### config.mk
export PLATFORM = asap7
export DESIGN_NAME = fifo_wr_arb
export DESIGN_NICKNAME = d
export VERILOG_FILES = /design/src/rtl/fifo_wr_arb.sv
export SDC_FILE = /design/constraint.sdc
export NUM_CORES = 1
export LEC_CHECK = 0
export ABC_AREA = 1
export BUFFER_PORTS_ARGS = -buffer_cell BUFx2_ASAP7_75t_R
export CAP_MARGIN = 10
export CELL_PAD_IN_SITES_DETAIL_PLACEMENT = 0
export CELL_PAD_IN_SITES_GLOBAL_PLACEMENT = 1
export CORE_MARGIN = 2.5
export CORE_UTILIZATION = 33
export CORNER = WC
export CTS_CLUSTER_SIZE = 8
export DETAILED_ROUTE_END_ITERATION = 12
export PLACE_DENSITY_LB_ADDON = 0.1
export SETUP_SLACK_MARGIN = 50.0
export SLEW_MARGIN = 20
export SYNTH_ARGS = -nofsm -noshare
export SYNTH_HDL_FRONTEND = slang
export SYNTH_SLANG_ARGS = --single-unit
### constraint.sdc
# times in ps, capacitances in fF
create_clock -name wclk -period 360 [get_ports wclk]
set_input_delay 72 -clock wclk [delete_from_list [all_inputs] [get_ports wclk]]
set_output_delay 72 -clock wclk [all_outputs]
set_load 5 [all_outputs]
### src/rtl/fifo_wr_arb.sv
// Round-robin arbiter sharing one async-FIFO write port among NREQ
// valid/ready/last requesters, granting bursts of up to MAXBURST words.
module fifo_wr_arb #(
    parameter int DSIZE    = 8,
    parameter int NREQ     = 4,
    parameter int MAXBURST = 4
) (
    input  logic                  wclk,
    input  logic                  wrst_n,
    input  logic [NREQ-1:0]       req_valid,
    input  logic [NREQ-1:0]       req_last,
    input  logic [NREQ*DSIZE-1:0] req_data,
    output logic [NREQ-1:0]       req_ready,
    input  logic                  wfull,
    output logic                  winc,
    output logic [DSIZE-1:0]      wdata,
    output logic [NREQ-1:0]       gnt,
    output logic                  busy
);

    localparam int IW = $clog2(NREQ);
    localparam int BW = $clog2(MAXBURST + 1);

    typedef enum logic {
        IDLE  = 1'b0,
        BURST = 1'b1
    } state_t;

    state_t          state;
    logic [IW-1:0]   owner;
    logic [IW-1:0]   rr_ptr;
    logic [BW-1:0]   beat;

    logic [IW-1:0]   pick;
    logic            found;
    logic [IW:0]     scan;
    logic [IW-1:0]   owner_nxt;
    logic            xfer;
    logic            last_beat;

    // Pick the first valid requester at or after rr_ptr, wrapping.
    always_comb begin
        found = 1'b0;
        pick  = '0;
        scan  = '0;
        for (int i = 0; i < NREQ; i++) begin
            scan = {1'b0, rr_ptr} + (IW+1)'(i);
            if (scan >= (IW+1)'(NREQ))
                scan = scan - (IW+1)'(NREQ);
            if (!found && req_valid[scan[IW-1:0]]) begin
                found = 1'b1;
                pick  = scan[IW-1:0];
            end
        end
    end

    // Datapath and handshake decode from the registered owner.
    always_comb begin
        busy      = (state == BURST);
        xfer      = busy && req_valid[owner] && !wfull;
        last_beat = req_last[owner] || (beat == BW'(MAXBURST - 1));
        owner_nxt = (owner == IW'(NREQ - 1)) ? '0 : owner + IW'(1);
        winc      = xfer;
        req_ready = xfer ? (NREQ'(1) << owner) : '0;
        gnt       = busy ? (NREQ'(1) << owner) : '0;
        wdata     = busy ? req_data[owner*DSIZE +: DSIZE] : '0;
    end

    // Arbitration FSM: one idle cycle to choose, then the burst.
    always_ff @(posedge wclk or negedge wrst_n) begin
        if (!wrst_n) begin
            state  <= IDLE;
            owner  <= '0;
            rr_ptr <= '0;
            beat   <= '0;
        end else begin
            unique case (state)
                IDLE: begin
                    if (found) begin
                        owner <= pick;
                        beat  <= '0;
                        state <= BURST;
                    end
                end
                BURST: begin
                    if (xfer) begin
                        if (last_beat) begin
                            state  <= IDLE;
                            rr_ptr <= owner_nxt;
                            beat   <= '0;
                        end else begin
                            beat <= beat + BW'(1);
                        end
                    end else if (!req_valid[owner]) begin
                        state  <= IDLE;
                        rr_ptr <= owner_nxt;
                        beat   <= '0;
                    end
                end
                default: state <= IDLE;
            endcase
        end
    end

endmodule

==> key figures <==
Global routing
  • First-pass GRT wire length: roughly 890 um
  • All-Layer GR Usage: 0.0455
  • Number of global-route vias before repair: 1,776
  • Largest net degree at the start of global routing: 12
  • Global route overflow: 0

Drt
  • Drt drc: 0
  • Routed Antenna Nets: 0
  • M3 routed WL: 242 um
  • DRT Pass-1 Iters: 4
  • WL final: 580 um
  • DRT M2 WL: 213 um
  • Per-cell routed wire length: 1.86 um
  • Routed vias/inst: 5.54
  • Initial DRC count: 10
  • Via count: 1,727
  • M4 WL: 55 um

Critical path
  • CP required: 288 ps
  • WS Path Type: reg2out
  • CP endpoint kind: output pin
  • Worst Path Arrival: 381 ps
  • Worst Path Max Fanout: 6
  • Crit start category: flop

Synthesis
  • Synth area leader: DFFASRHQNx1
  • Largest cells by area after synthesis: DFFASRHQNx1, AO22x1, OAI21x1
  • Synth Cell Area: 17.8 sq um
  • Unique masters post-synth: 27
  • Yosys warnings: 1
  • Async SR Flop Fraction: 1.00
  • Synth Flop Type: DFFASRHQNx1
  • Syn Inst Count: 144
  • Mapped Avg Cell Area: 0.124 sq um
  • Post-synthesis register bit count: 8
  • Sequential share of the synthesized area: 0.170
  • Synth top area share: 0.170

Pwr
  • Total Power: just over 500 uW
  • VDD IR max: 3.47 mV
  • Pwr per Cell Area: approximately 17,000 nW/um^2
  • Leak: between 0.4 and 0.5 uW

Timing
  • Pins over their slew limit: 0
  • # setup viols final: 25
  • Hold WS: 14.1 ps
  • Final min period: 453 ps
  • Fin crit share: 1.26
  • Worst-Margin Slew: 102 ps
  • Final hold vios: 0
  • Slew HR: 0.680
  • Final Worst Setup Slack: -93.2 ps
  • Setup TNS: -1715 ps
  • Final Skew: about 3 ps
  • Fmax: ~2200 MHz
  • RSZ-0062 raised after global routing: true

Clock network
  • Clock Path Buffers: 2
  • Total CTS buffers: 3
  • CTS tree: done
  • H-tree depth: 1
  • Clock latency at the later pin of the worst-skew pair: 55 ps
  • Clock sinks: 8
  • Clk slew on worst S/H paths: 24 ps
  • CTS root buf: BUFx2

Place
  • Routability cong.: 0.549
  • DP Wirelength: 500 um
  • Dpl cell area: 26.6 sq um
  • Port Buf Inserts: 60

Finish
  • Multi-input gate area: between 10 and 15 sq um
  • Leading cell type in the layout, fill and taps excluded: BUFx2
  • Share of cells above drive strength 1: 0.688
  • Seq. cell area: 3.03 sq um
  • Area Growth Syn to Fin: 72.7%
  • Most frequent cells in the layout: BUFx2, BUFx6f, BUFx3
  • # nets final: 305
  • Antenna Cells: 0
  • FILL cells: between 200 and 300
  • Design area: approximately 31 sq um
  • Final Util: 0.602

Floorplan
  • Die Height: 12.4 um
  • Row cnt: 26
  • Core ar.: 51.2 sq um
  • DIE AREA: 153 sq um
  • Width of the die: about 12 um
  • IO Pins: between 60 and 70
  • Starting Density: 0.349

Hold path
  • Worst Hold Class: in2async

Run status
  • Violated checks: negative setup slack
  • Outcome: finished with violations

Flow run
  • Maxcap violations: 0
-- kinds of logic (layout without fill, tap and decap cells) --
group	Yosys count	count (layout)	share of synthesized area
xor+xnor	3	3	0.0270
other cells	1	8	0.00245
buf+inv	21	130	0.0940
simple gates	60	60	0.368
flops	8	8	0.170
compound gates	51	51	0.339
-- flip-flops by register name (all words and copies together), names as in the netlist --
| register | flops |
|---|---|
| owner | 2 |
| busy | 1 |
| beat | 3 |
| rr_ptr | 2 |
-- critical path: stages, from the launching register on --
cell and delay [ps]:
DFFASRHQNx1 105, BUFx6f 44, INVx8 14, NAND2x2 10
AO21x1 37, NAND2x2 36, AND3x4 49, BUFx6f 28
-- worst paths after layout --
check,from,end,slack (ps),cells after the start
worst max register to register,owner[0],rr_ptr[0],-67,11
worst min-delay path,wrst_n,busy,14,1
worst min register to register,beat[2],beat[2],82,1
worst max-delay path,owner[0],req_ready[3],-93,7
min in group wclk,beat[2],beat[2],82,1
max in group asynchronous,wrst_n,beat[0],327,1
-- synth_stat cells (3+ instances only) --
cell type / n
OAI21x1: 13
NAND3x1: 6
NAND2x1: 11
DFFASRHQNx1: 8
NOR2x1: 15
INVx1: 10
BUFx2: 3
AND3x1: 7
AO22x1: 16
OA21x2: 8
NOR2x2: 6
INVx2: 3
AND2x2: 5
NAND2x2: 8
AOI21x1: 6
AO21x1: 4
-- timing repair --
action                                  in CTS  in global routing
setup buffers                               14                  5
hold buffers                                 0                  0
pin swaps                                   27                 37
hold endpoints to repair                     0                  0
gates resized for setup                     81                  9
cloned                                       1                  0
endpoints found under the setup margin      26                 26
-- per-stage QoR --
stage / instances / setup slack (ps)
after global placement: 289 / -48.0
final: 312 / -93.2
after global routing: 312 / -104
after floorplan: 151 / -22.0
after detailed placement: 289 / -52.1
after CTS: 307 / -95.2
-- metal layers --
layer  GRT usage  up-vias  share of wire
M1             -      717              -
M2        0.0958      890           0.37
M3        0.0838       88           0.42
M4        0.0153       32          0.095
M5        0.0280        0           0.12
M6             0        0              0
M7             0        -              0
-- power by group --
part           leakage [uW]  internal (uW)  switching [uW]
Combinational         0.392            224             235
Sequential           0.0178           31.4            9.09
Clock               0.00283           6.62            6.79
-- area by class of cell --
cell class | instances | area share
Clock buffer | 3 | 0.00710
Inverter | 15 | 0.0331
Multi-Input combinational cell | 114 | 0.464
Sequential cell | 8 | 0.0984
Tap cell | 52 | 0.0492
Tie cell | 8 | 0.0114
Timing Repair Buffer | 112 | 0.337
Note: power is estimated with default switching activity, not from simulation.
